--- src/rtl/rrf.sv ---
// Retirement RAT: committed arch->phys map, frees displaced phys regs through a small buffer.
// Latency: map write and freed register visible 1 cycle after the commit edge; no bypass.
// Backpressure: commit_ready drops while the free buffer is full. RRF_PERF_CNT_EN adds commit_count.
module rrf #(
   parameter int NUM_ARCH_REGS  = 32,
   parameter int PHYS_W         = 6,
   parameter int FREE_BUF_DEPTH = 4
) (
   input  logic                            clk,
   input  logic                            rst,
   input  logic                            commit_valid,
   input  logic [PHYS_W-1:0]               commit_phys,
   input  logic [$clog2(NUM_ARCH_REGS)-1:0] commit_arch,
   output logic                            commit_ready,
   output logic                            free_valid,
   output logic [PHYS_W-1:0]               free_phys,
   input  logic                            free_ready,
   output logic [NUM_ARCH_REGS*PHYS_W-1:0] rrat_map
`ifdef RRF_PERF_CNT_EN
   ,
   output logic [31:0]                     commit_count
`endif
);

   localparam int PW = $clog2(FREE_BUF_DEPTH);

   logic [PHYS_W-1:0] map_q  [NUM_ARCH_REGS];
   logic [PHYS_W-1:0] fbuf_q [FREE_BUF_DEPTH];
   logic [PW:0]       head_q;
   logic [PW:0]       tail_q;
   logic              full;
   logic              empty;
   logic              commit_fire;
   logic              pop_fire;

   // Extra wrap bit distinguishes full from empty when the index bits match.
   assign full         = (head_q[PW-1:0] == tail_q[PW-1:0]) && (head_q[PW] != tail_q[PW]);
   assign empty        = (head_q == tail_q);
   assign commit_ready = !full;
   assign commit_fire  = commit_valid && commit_ready;
   assign free_valid   = !empty;
   assign free_phys    = fbuf_q[head_q[PW-1:0]];
   assign pop_fire     = free_valid && free_ready;

   always_ff @(posedge clk) begin
      if (rst) begin
         for (int i = 0; i < NUM_ARCH_REGS; i++)
            map_q[i] <= PHYS_W'(i);
         for (int i = 0; i < FREE_BUF_DEPTH; i++)
            fbuf_q[i] <= '0;
         head_q <= '0;
         tail_q <= '0;
      end else begin
         // x0 is never renamed, so a commit to it displaces nothing.
         if (commit_fire && commit_arch != '0) begin
            map_q[commit_arch]       <= commit_phys;
            fbuf_q[tail_q[PW-1:0]]   <= map_q[commit_arch];
            tail_q                   <= tail_q + 1'b1;
         end
         if (pop_fire)
            head_q <= head_q + 1'b1;
      end
   end

   always_comb begin
      rrat_map = '0;
      for (int i = 0; i < NUM_ARCH_REGS; i++)
         rrat_map[i*PHYS_W +: PHYS_W] = map_q[i];
   end

`ifdef RRF_PERF_CNT_EN
   always_ff @(posedge clk) begin
      if (rst)
         commit_count <= '0;
      else if (commit_fire)
         commit_count <= commit_count + 32'd1;
   end
`endif

endmodule

--- config.mk ---
export PLATFORM = asap7
export DESIGN_NAME = rrf
export DESIGN_NICKNAME = d
export VERILOG_FILES = /design/src/rtl/rrf.sv
export SDC_FILE = /design/constraint.sdc
export NUM_CORES = 1
export LEC_CHECK = 0
export ABC_CLOCK_PERIOD_IN_PS = 510
export BUFFER_PORTS_ARGS = -buffer_cell BUFx2_ASAP7_75t_R
export CORE_ASPECT_RATIO = 0.5
export CORE_MARGIN = 2
export CORE_UTILIZATION = 30
export CORNER = TC
export DETAILED_ROUTE_END_ITERATION = 12
export SETUP_SLACK_MARGIN = 40.0
export SYNTH_ARGS = -nofsm -noshare
export SYNTH_HDL_FRONTEND = slang
export SYNTH_SLANG_ARGS = --single-unit
--- constraint.sdc ---
# times in ps, capacitances in fF
create_clock -name clk -period 510 [get_ports clk]
set_input_delay 76.5 -clock clk [delete_from_list [all_inputs] [get_ports clk]]
set_output_delay 76.5 -clock clk [all_outputs]
set_load 3 [all_outputs]
=== Yosys cells after proc, flatten, opt, wreduce, memory -nomap -nowiden ===
Memories as Yosys holds them, arrays and structs flattened. A register that Yosys moved wholly into a read port is not among the register bits.
Index checks and enable logic that the tools add are counted.

* Output and inout bits: 200
* RAM bits: 216
* Logic and storage cells: 31
* Bits of input ports: 15
* Flip-flop bits (word level): 6
* Memories kept: 2

{| class="wikitable"
|+ Memories
! name !! depth !! bits a word !! read ports !! clocked after Yosys merged registers in !! write ports !! RTL line !! source
|-
| map_q || 32 || 6 || 33 || 0 || 32 || 27 || <nowiki>logic [PHYS_W-1:0] map_q [NUM_ARCH_REGS];</nowiki>
|-
| fbuf_q || 4 || 6 || 1 || 1 || 4 || 28 || <nowiki>logic [PHYS_W-1:0] fbuf_q [FREE_BUF_DEPTH];</nowiki>
|}

* Eq/ne operators: 3
* $add $sub $neg: 2
* Reduce and logical (&&, ||, !) cells: 9
* Muxes and demuxes: 13

{| class="wikitable"
|+ Operators by type and width
! operator !! number
|-
| $mux W6 || 2
|-
| $reduce_or A6 Y1 || 2
|-
| $mux W1 || 7
|-
| $add A3 B1 Y3 const B || 2
|-
| $mux W2 || 3
|-
| $mux W5 || 1
|-
| $reduce_bool A5 Y1 || 1
|-
| $logic_and A1 B1 Y1 || 4
|-
| $eq A3 B3 Y1 || 1
|-
| $eq A2 B2 Y1 || 1
|-
| $logic_not A1 Y1 || 2
|-
| $ne A1 B1 Y1 || 1
|}

=== Logic depth before layout (Yosys ltp) ===
Gate-level depths: netlist of the first run.

* Depth after elaboration: 10
* Gate-level depth with buffers: 9
* Depth with buffers taken out: 7

=== Least setup slack after synthesis of the first run ===
No wires, ideal clock.

* Kind: input -> register
* From: input port commit_arch[4]
* To: memory map_q[4][2]
* Required time: 491.1 ps
* Data arrival time: 292.7 ps
* Path slack: 198.4 ps
* Path buffers: 1
* Stages on the path: 6
* Setup time: 18.9 ps
* Cells stage by stage: BUFx3 NOR3x1 OR5x1 OR3x1 NAND3x1 OA21x2

{| class="wikitable"
|+ RTL lines
! element !! RTL line !! source
|-
| start: declaration || 13 || <nowiki>input logic [$clog2(NUM_ARCH_REGS)-1:0] commit_arch,</nowiki>
|-
| end: declaration || 27 ||
|}

==> results of run 1 <==
## placed cells by master (no fill, tap or decap), types with 12 or more instances in the layout
cell        n
AND2x2     14
AND3x1     48
AO21x1    113
AO32x1     37
BUFx16f    12
BUFx2     210
DFFHQNx1  218
INVx1     207
NAND2x1   109
NOR2x1     27
OA211x2    66
OA21x2    164
OAI22x1    24
OR3x1      96
OR4x1      14
## kinds of logic (layout without fill, tap and decap cells)
kind of cell              count (synthesis)  count (layout)
xor gates and xnor gates                  6               6
AOI/OAI and AO/OA                       412             412
buffers and inverters                   312             450
and+or+nand+nor                         361             361
other                                     1               6
DFF                                     218             218
## flip-flops by register name, summed over array words and instances (netlist names), named ones only
register,cells
map_q,186
fbuf_q,24
head_q,3
tail_q,3
## stage by stage
stage / power (µW) / area [µm²] / hold WS (ps)
final: 1030 / 178 / 44.9
after global routing: 1050 / 178 / 47.2
after CTS: 1030 / 178 / 46.1
after detailed placement: 661 / 172 / 52.7
after global placement: 661 / 172 / 52.6
after floorplan: 640 / 160 / 51.0
## layout make-up
type	count	area [µm²]	area share
tap	148	4.32	0.0243
timing repair buffer	217	16.2	0.0909
multi-input combinational	779	78.8	0.443
sequential	218	63.6	0.358
tie	6	0.262	0.00148
clock buffer	21	4.94	0.0278
inverter	211	9.37	0.0527
clock inverter	1	0.379	0.00213
## power by group through the flow
stage / logic [µW] / clock network (µW) / registers [µW]
3_5_place_dp: 116 / 0 / 545
3_3_place_gp: 116 / 0 / 545
2_1_floorplan: 97.6 / 0 / 543
6_report: 117 / 388 / 528
5_1_grt: 122 / 404 / 527
4_1_cts: 116 / 389 / 529
## path summary, 6_finish.rpt
path / endpoint / slack [ps] / cells after the start
min: register / 45 / 4
max reg2reg: map_q[20][5] / 118 / 7
max: free_phys[5] / 100 / 4
min reg2reg: fbuf_q[3][3] / 53 / 1
## per-layer routing
layer / share of wire / track usage / wire length (µm) / up-vias
M7: 0 / 0 / 0 / -
M6: 0 / 0 / 0 / 0
M5: 0.054 / 0.0204 / 278 / 0
M4: 0.080 / 0.0195 / 416 / 236
M3: 0.51 / 0.175 / 2610 / 838
M2: 0.36 / 0.167 / 1860 / 7193
M1: - / - / - / 4711
## worst max-delay path: stages, from the launching register on
cell      delay [ps]
DFFHQNx1         136
NAND2x1           17
OA211x2           42
AO21x1            26
BUFx2             26
==> results.json, run 1 <==
{
  "ir_drop_mv": 2.09,
  "internal_power_uw": 758,
  "cts_setup_buffers": 0,
  "clk_pin_slew_worst_paths_ps": 17,
  "cts_root_buffer": "BUFx8",
  "hp-start": "free_ready",
  "netSwitchingPower_uw": 275,
  "worstPathRequired_ps": 434,
  "ys_async_sr_fraction": 0,
  "post-place-ws_ps": 99.5,
  "yosysWarnings": 1,
  "drt-total-wl_um": 5170,
  "cts-hold-fix-buffers": 0,
  "core_um2": 519,
  "hp-class": "input port to register",
  "max-slew-margin-rel": 0.0614,
  "syn-instance-count": 1310,
  "final_util": 0.343,
  "placed_cells": 1579,
  "arrival_ps": 333,
  "gp_congestion": 0.580,
  "ant_nets": 0,
  "insertion_delay_ps": 84,
  "nFillCells": 2478,
  "drtIter0Drc": 404,
  "drv_cap": 0,
  "reg2reg_from": "tail_q[0]",
  "cts_resized": 0,
  "grt_max_degree": 95,
  "via_per_inst": 8.11,
  "synth_xor_xnor_area_share": 0.00611,
  "criticalPathCategory": "register to output port",
  "status": "completed",
  "grtUsageTotal": 0.0792,
  "syn-cell-area_um2": 160,
  "slew_violations": 0,
  "n_antenna_cell": 0,
  "clock_path_buffers": 3,
  "fin_ws_ps": 100,
  "num-nets-final": 1462,
  "synthTopCellsByArea": "DFFHQNx1 40%, OA21x2 10%, AO21x1 6.2%, NAND2x1 6.0%, INVx1 5.7%",
  "synth.most_common_cell": "DFFHQNx1",
  "startpoint_type": "register",
  "initial_core_util": 0.308,
  "drc": 0,
  "finalSetupViolations": 0,
  "p_clk_frac": 0.376,
  "endpoint_kind": "output port",
  "die_h_um": 20.3,
  "fp.dieArea_um2": 745,
  "yosys.area_share.adder": 0,
  "synth-simple-area-share": 0.217,
  "synth_compound_area_frac": 0.270,
  "synth_top_cell_by_area": "DFFHQNx1",
  "instances_no_fill": 1601,
  "grt_overflow": 0,
  "num_rows": 59,
  "yosysUniqueCellTypes": 38,
  "min_period_ps": 410,
  "p_per_area_nw_per_um2": 5810,
  "cts_tree": "done",
  "crit_fanout": 24,
  "via_count": 12978,
  "tightest_slew_ps": 300,
  "final_hold_viol_count": 0,
  "grt_pass1_wl_um": 7270,
  "cts_made_buffers": 14,
  "swShare": 0.266,
  "syn_area_per_cell_um2": 0.122,
  "rsz0062_at_grt": "false",
  "drt_pre_antenna_iters": 6,
  "num_io_pins": 215,
  "synth_top_area_frac": 0.398,
  "fin_crit_sh": 0.804,
  "drive_gt1_frac": 0.352,
  "synth-main-ff-cell": "DFFHQNx1",
  "synthTopCellsByCount": "218 x DFFHQNx1, 209 x INVx1, 164 x OA21x2",
  "fin_setup_tns_ps": 0,
  "dpl.hpwl_um": 3700,
  "ys_seq_elements": 218,
  "syn_to_final_growth_pct": 11.3,
  "ys_seq_area_frac": 0.398,
  "wire_per_inst_um": 3.23,
  "fin_skew_ps": 8.92,
  "p_comb_frac": 0.113,
  "seqPwrFrac": 0.511,
  "h-tree-depth": 1,
  "max_freq_mhz": 2440,
  "cts.sinks": 218,
  "synth_comb_area_leader": "compound AO/OA/AOI/OAI gates",
  "port_buffers": 208,
  "cellLeakagePower_uw": 0.185,
  "fp.dieW_um": 36.6,
  "grt_pass1_vias": 11235
}
(Power assumes the default switching activity.)
==> run 2: changes to the inputs <==
- ABC_CLOCK_PERIOD_IN_PS: 510 -> 400
- clock period: 510 -> 400 ps (I/O delays scaled with it)
==> results.json, run 2 (same netlist as run 1, synthesis figures left out) <==
{
  "instances_no_fill": 1625,
  "via_count": 13146,
  "insertion_delay_ps": 82,
  "tightest_slew_ps": 281,
  "fin_skew_ps": 7.95,
  "largest_register_ffs": 186,
  "wl_m4_um": 394,
  "core_um2": 519,
  "largest_register": "map_q",
  "rsz0062_at_grt": "false",
  "h-tree-depth": 1,
  "clock_path_buffers": 3,
  "worstPathRequired_ps": 473,
  "drc": 0,
  "cts_made_buffers": 13,
  "final_hold_viol_count": 0,
  "num_io_pins": 215,
  "die_h_um": 20.3,
  "drt-total-wl_um": 5140,
  "largest_registers": "map_q: 186 flops, fbuf_q: 24 flops",
  "finalSetupViolations": 0,
  "status": "completed",
  "ant_nets": 0,
  "arrival_ps": 423,
  "n_antenna_cell": 0,
  "criticalPathCategory": "register to register",
  "clk_pin_slew_worst_paths_ps": 17,
  "grtUsageTotal": 0.0781,
  "cellLeakagePower_uw": 0.188,
  "syn_to_final_growth_pct": 12.4,
  "startpoint_type": "register",
  "fin_ws_ps": 49.4,
  "max-slew-margin-rel": 0.120,
  "fin_setup_tns_ps": 0,
  "wire_per_inst_um": 3.17,
  "drive_gt1_frac": 0.364,
  "num-nets-final": 1486,
  "post-place-ws_ps": 39.5,
  "grt_max_degree": 82,
  "mostFrequentLayoutCells": "217 x DFFHQNx1, 208 x BUFx2, 207 x INVx1",
  "fp.dieW_um": 36.6,
  "num_rows": 59,
  "port_buffers": 208,
  "placed_cells": 1599,
  "fp.dieArea_um2": 745,
  "via_per_inst": 8.09,
  "grt_overflow": 0,
  "grt_pass1_wl_um": 7210,
  "hp-class": "input port to register",
  "slew_violations": 0,
  "cts_root_buffer": "BUFx8",
  "wl_m3_um": 2600,
  "wl_m2_um": 1870,
  "grt_pass1_vias": 11095,
  "max_freq_mhz": 2850,
  "cts.sinks": 218,
  "p_per_area_nw_per_um2": 7230,
  "drt_pre_antenna_iters": 4,
  "nFillCells": 2586,
  "dpl.hpwl_um": 3750,
  "crit_fanout": 12,
  "final_util": 0.346,
  "drtIter0Drc": 338,
  "final_common_cell": "DFFHQNx1",
  "drv_cap": 0,
  "gp_congestion": 0.589,
  "fin_total_pwr_uw": 1300,
  "endpoint_kind": "register",
  "initial_core_util": 0.308,
  "fin_crit_sh": 0.876,
  "ir_drop_mv": 2.83,
  "cts_tree": "done",
  "min_period_ps": 351
}
==> run 2: cell count changes in the layout (fill, tap and decap cells not counted), sizes merged <==
cell / change
BUF: +25
CKINVDC: -1
==> run 2: area by class of cell <==
cell class              count  area, µm²  area share
clock buffers              21       4.80      0.0267
multi-input cells         779       78.8       0.439
well taps                 148       4.32      0.0240
flip-flops and latches    218       63.6       0.354
tie cells                   6      0.262     0.00146
inverters                 211       9.37      0.0522
repair buffers            242       18.5       0.103
==> run 2: worst paths after layout <==
| check | from | to | slack (ps) | depth (start not counted) |
|---|---|---|---|---|
| min | free_ready | register | 28 | 4 |
| max | head_q[0] | map_q[11][4] | 49 | 8 |
| min reg2reg | fbuf_q[3][1] | fbuf_q[3][1] | 52 | 1 |
| max reg2reg | head_q[0] | map_q[11][4] | 49 | 8 |
==> run 2: stage by stage <==
stage	cell area (µm²)	hold WS, ps
3_5_place_dp	174	52.7
2_1_floorplan	160	51.0
3_3_place_gp	174	52.4
5_1_grt	180	27.5
6_report	180	27.6
4_1_cts	179	28.8
==> run 2: critical path: stages, from the launching register on <==
cell      delay [ps]
DFFHQNx1          67
XNOR2x2           45
AND3x2            24
INVx5             13
AND5x2            68
BUFx3             35
INVx4             10
OR3x2             45
OA21x2            29
==> run 2: power breakdown <==
| group | internal, µW | switching [µW] | total [µW] |
|---|---|---|---|
| clock network | 244 | 227 | 471 |
| registers | 662 | 8.13 | 670 |
| logic | 51.0 | 106 | 157 |
==> run 2: repair_timing <==
action | in CTS | in global routing
endpoints found under the setup margin | 0 | 44
hold buffers | 0 | 0
setup buffers | 0 | 5
gates resized for setup | 0 | 1
==> run 2: metal layers <==
layer  GRT usage  up-vias  part of all wire
M6             0        0                 0
M4        0.0174      248             0.077
M7             0        -                 0
M5        0.0208        0             0.054
M3         0.173      848              0.51
M1             -     4759                 -
M2         0.165     7291              0.36
==> run 3: changes to the inputs <==
- ABC_AREA: default -> 1
==> results.json, run 3 <==
{
  "status": "completed",
  "cts_tree": "done",
  "largest_registers": "map_q: 186 flops, fbuf_q: 24 flops",
  "drc": 0,
  "arrival_ps": 416,
  "h-tree-depth": 1,
  "insertion_delay_ps": 83,
  "hp-class": "input port to register",
  "wl_m3_um": 2860,
  "max_freq_mhz": 2870,
  "tightest_slew_ps": 212,
  "internal_power_uw": 1020,
  "largest_register_ffs": 186,
  "criticalPathCategory": "register to register",
  "ir_drop_mv": 2.68,
  "via_count": 13401,
  "grt_overflow": 0,
  "clk_pin_slew_worst_paths_ps": 16,
  "wl_m4_um": 373,
  "num_io_pins": 215,
  "crit_fanout": 29,
  "synthTopCellsByCount": "444 x NOR2x1, 259 x INVx1, 218 x DFFHQNx1",
  "wl_m2_um": 1890,
  "syn-instance-count": 1536,
  "min_period_ps": 348,
  "num_rows": 64,
  "syn_to_final_growth_pct": 12.5,
  "port_buffers": 208,
  "drive_gt1_frac": 0.185,
  "fp.dieW_um": 38.9,
  "rr_worst_depth": 8,
  "ys_seq_elements": 218,
  "drt-total-wl_um": 5370,
  "multi_input_area_um2": 101,
  "cts.sinks": 218,
  "slew_violations": 0,
  "hp-start": "free_ready",
  "holdPathEnd": "head_q[2]",
  "via_per_inst": 7.10,
  "synth.most_common_cell": "NOR2x1",
  "synth_top_cell_by_area": "DFFHQNx1",
  "die_h_um": 21.5,
  "cts_root_buffer": "BUFx8",
  "startpoint_type": "register",
  "rsz0062_at_grt": "true",
  "worstPathRequired_ps": 468,
  "reg2reg_from": "tail_q[1]",
  "drt_pre_antenna_iters": 4,
  "fin_crit_sh": 0.871,
  "n_antenna_cell": 0,
  "endpoint_kind": "register",
  "cellLeakagePower_uw": 0.184,
  "max-slew-margin-rel": 0.337,
  "synthTopCellsByArea": "DFFHQNx1 35%, NOR2x1 21%, OAI21x1 11%, INVx1 6.2%, OAI22x1 5.5%",
  "largest_register": "map_q",
  "fin_total_pwr_uw": 1450,
  "final_common_cell": "NOR2x1",
  "mostFrequentLayoutCells": "444 x NOR2x1, 255 x INVx1, 217 x DFFHQNx1",
  "core_um2": 603,
  "ys_async_sr_fraction": 0,
  "yosysWarnings": 1,
  "wire_per_inst_um": 2.84,
  "hold_depth": 3,
  "finalSetupViolations": 0,
  "grt_max_degree": 50,
  "drtIter0Drc": 168,
  "fin_skew_ps": 7.44,
  "reg2reg_slack_ps": 52,
  "synth-main-ff-cell": "DFFHQNx1",
  "fp.dieArea_um2": 836,
  "cts-hold-fix-buffers": 0,
  "grt_pass1_vias": 12230,
  "swShare": 0.295,
  "syn_area_per_cell_um2": 0.119,
  "p_clk_frac": 0.361,
  "num-nets-final": 1734,
  "clock_path_buffers": 3,
  "yosysUniqueCellTypes": 28,
  "synth_top_area_frac": 0.347,
  "grtUsageTotal": 0.0746,
  "nFillCells": 2948,
  "p_comb_frac": 0.174,
  "netSwitchingPower_uw": 430,
  "ant_nets": 0,
  "register_area_um2": 63.6,
  "final_hold_viol_count": 0,
  "syn-cell-area_um2": 183,
  "timing.rr.end": "map_q[28][2]",
  "fin_setup_tns_ps": 0,
  "dpl.hpwl_um": 4050,
  "seqPwrFrac": 0.465,
  "drv_cap": 0,
  "grt_pass1_wl_um": 7630,
  "p_per_area_nw_per_um2": 7060,
  "cts_made_buffers": 14,
  "ys_seq_area_frac": 0.347,
  "gp_congestion": 0.574,
  "initial_core_util": 0.304
}
run 3: cell count changes after synthesis, sizes merged, moves of 45 or more:
| cell | previous run | this run |
|---|---|---|
| NOR2 | 27 | 446 |
| OAI21 | 1 | 173 |
| OA21 | 164 | 0 |
| OR3 | 98 | 8 |
| AO21 | 113 | 31 |
| AOI21 | 1 | 68 |
| OA211 | 66 | 0 |
| INV | 211 | 262 |
| OAI22 | 24 | 69 |
run 3: logic make-up (layout without fill, tap and decap cells):
family | after synthesis | count (layout) | share of synthesized area
buf+inv | 343 | 529 | 0.100
simple gates | 622 | 622 | 0.319
xor+xnor | 6 | 6 | 0.00525
other cells | 1 | 6 | 0.000239
flops | 218 | 218 | 0.347
compound gates | 346 | 346 | 0.228
run 3: metrics by stage:
| stage | utilization | hold WS (ps) | instances | setup slack (ps) | area (µm²) |
|---|---|---|---|---|---|
| global placement | 0.332 | 51.9 | 1864 | 19.0 | 200 |
| CTS | 0.341 | 5.04 | 1888 | 42.5 | 206 |
| floorplan | - | 50.4 | 1541 | 99.1 | 183 |
| finish | 0.342 | 8.24 | 1888 | 51.6 | 206 |
| detailed placement | 0.332 | 51.8 | 1864 | 16.6 | 200 |
| global route | 0.342 | 5.14 | 1888 | 36.9 | 206 |
run 3: timing repair:
| action | in CTS | in global routing |
|---|---|---|
| setup buffers | 0 | 0 |
| resized for setup | 0 | 4 |
| endpoints found under the setup margin | 0 | 30 |
run 3: cell type report:
| type | instances | share of cell area |
|---|---|---|
| well taps | 161 | 0.0228 |
| inverters | 262 | 0.0563 |
| clock buffers | 23 | 0.0270 |
| flip-flops and latches | 218 | 0.309 |
| multi-input cells | 974 | 0.492 |
| tie cells | 6 | 0.00127 |
| repair buffers | 243 | 0.0917 |
| clock inverters | 1 | 0.000496 |
run 3: per-layer routing:
layer	GRT usage	up-vias	share of wire
M7	0	-	0
M6	0	0	0
M5	0.0172	0	0.046
M4	0.0176	228	0.069
M3	0.172	684	0.53
M2	0.150	7379	0.35
M1	-	5110	-
run 3: how the worst max path moves through the flow:
stage	from	depth (start not counted)	slack, ps	end
4_1_cts	register	5	42	free_phys[4]
5_1_grt	tail_q[0]	8	37	map_q[28][2]
2_1_floorplan	commit_arch[3]	9	99	map_q[29][0]
3_5_place_dp	commit_arch[0]	8	17	map_q[6][1]
6_report	tail_q[1]	8	52	map_q[28][2]
3_3_place_gp	commit_arch[0]	8	19	map_q[6][2]
run 3: power groups by stage:
stage / clock (µW) / sequential (µW) / combinational [µW]
after floorplan: 0 / 696 / 208
after global placement: 0 / 699 / 253
after detailed placement: 0 / 699 / 254
after CTS: 529 / 678 / 254
after global routing: 546 / 676 / 264
final: 525 / 677 / 253
run 3: worst max-delay path, stage by stage (launching register included):
cell,delay [ps]
DFFHQNx2,79
XNOR2x2,37
NAND2x1,13
NOR2x1,25
NOR3x2,21
BUFx6f,42
NAND2x1,62
NOR2x1,24
NOR2x1,14
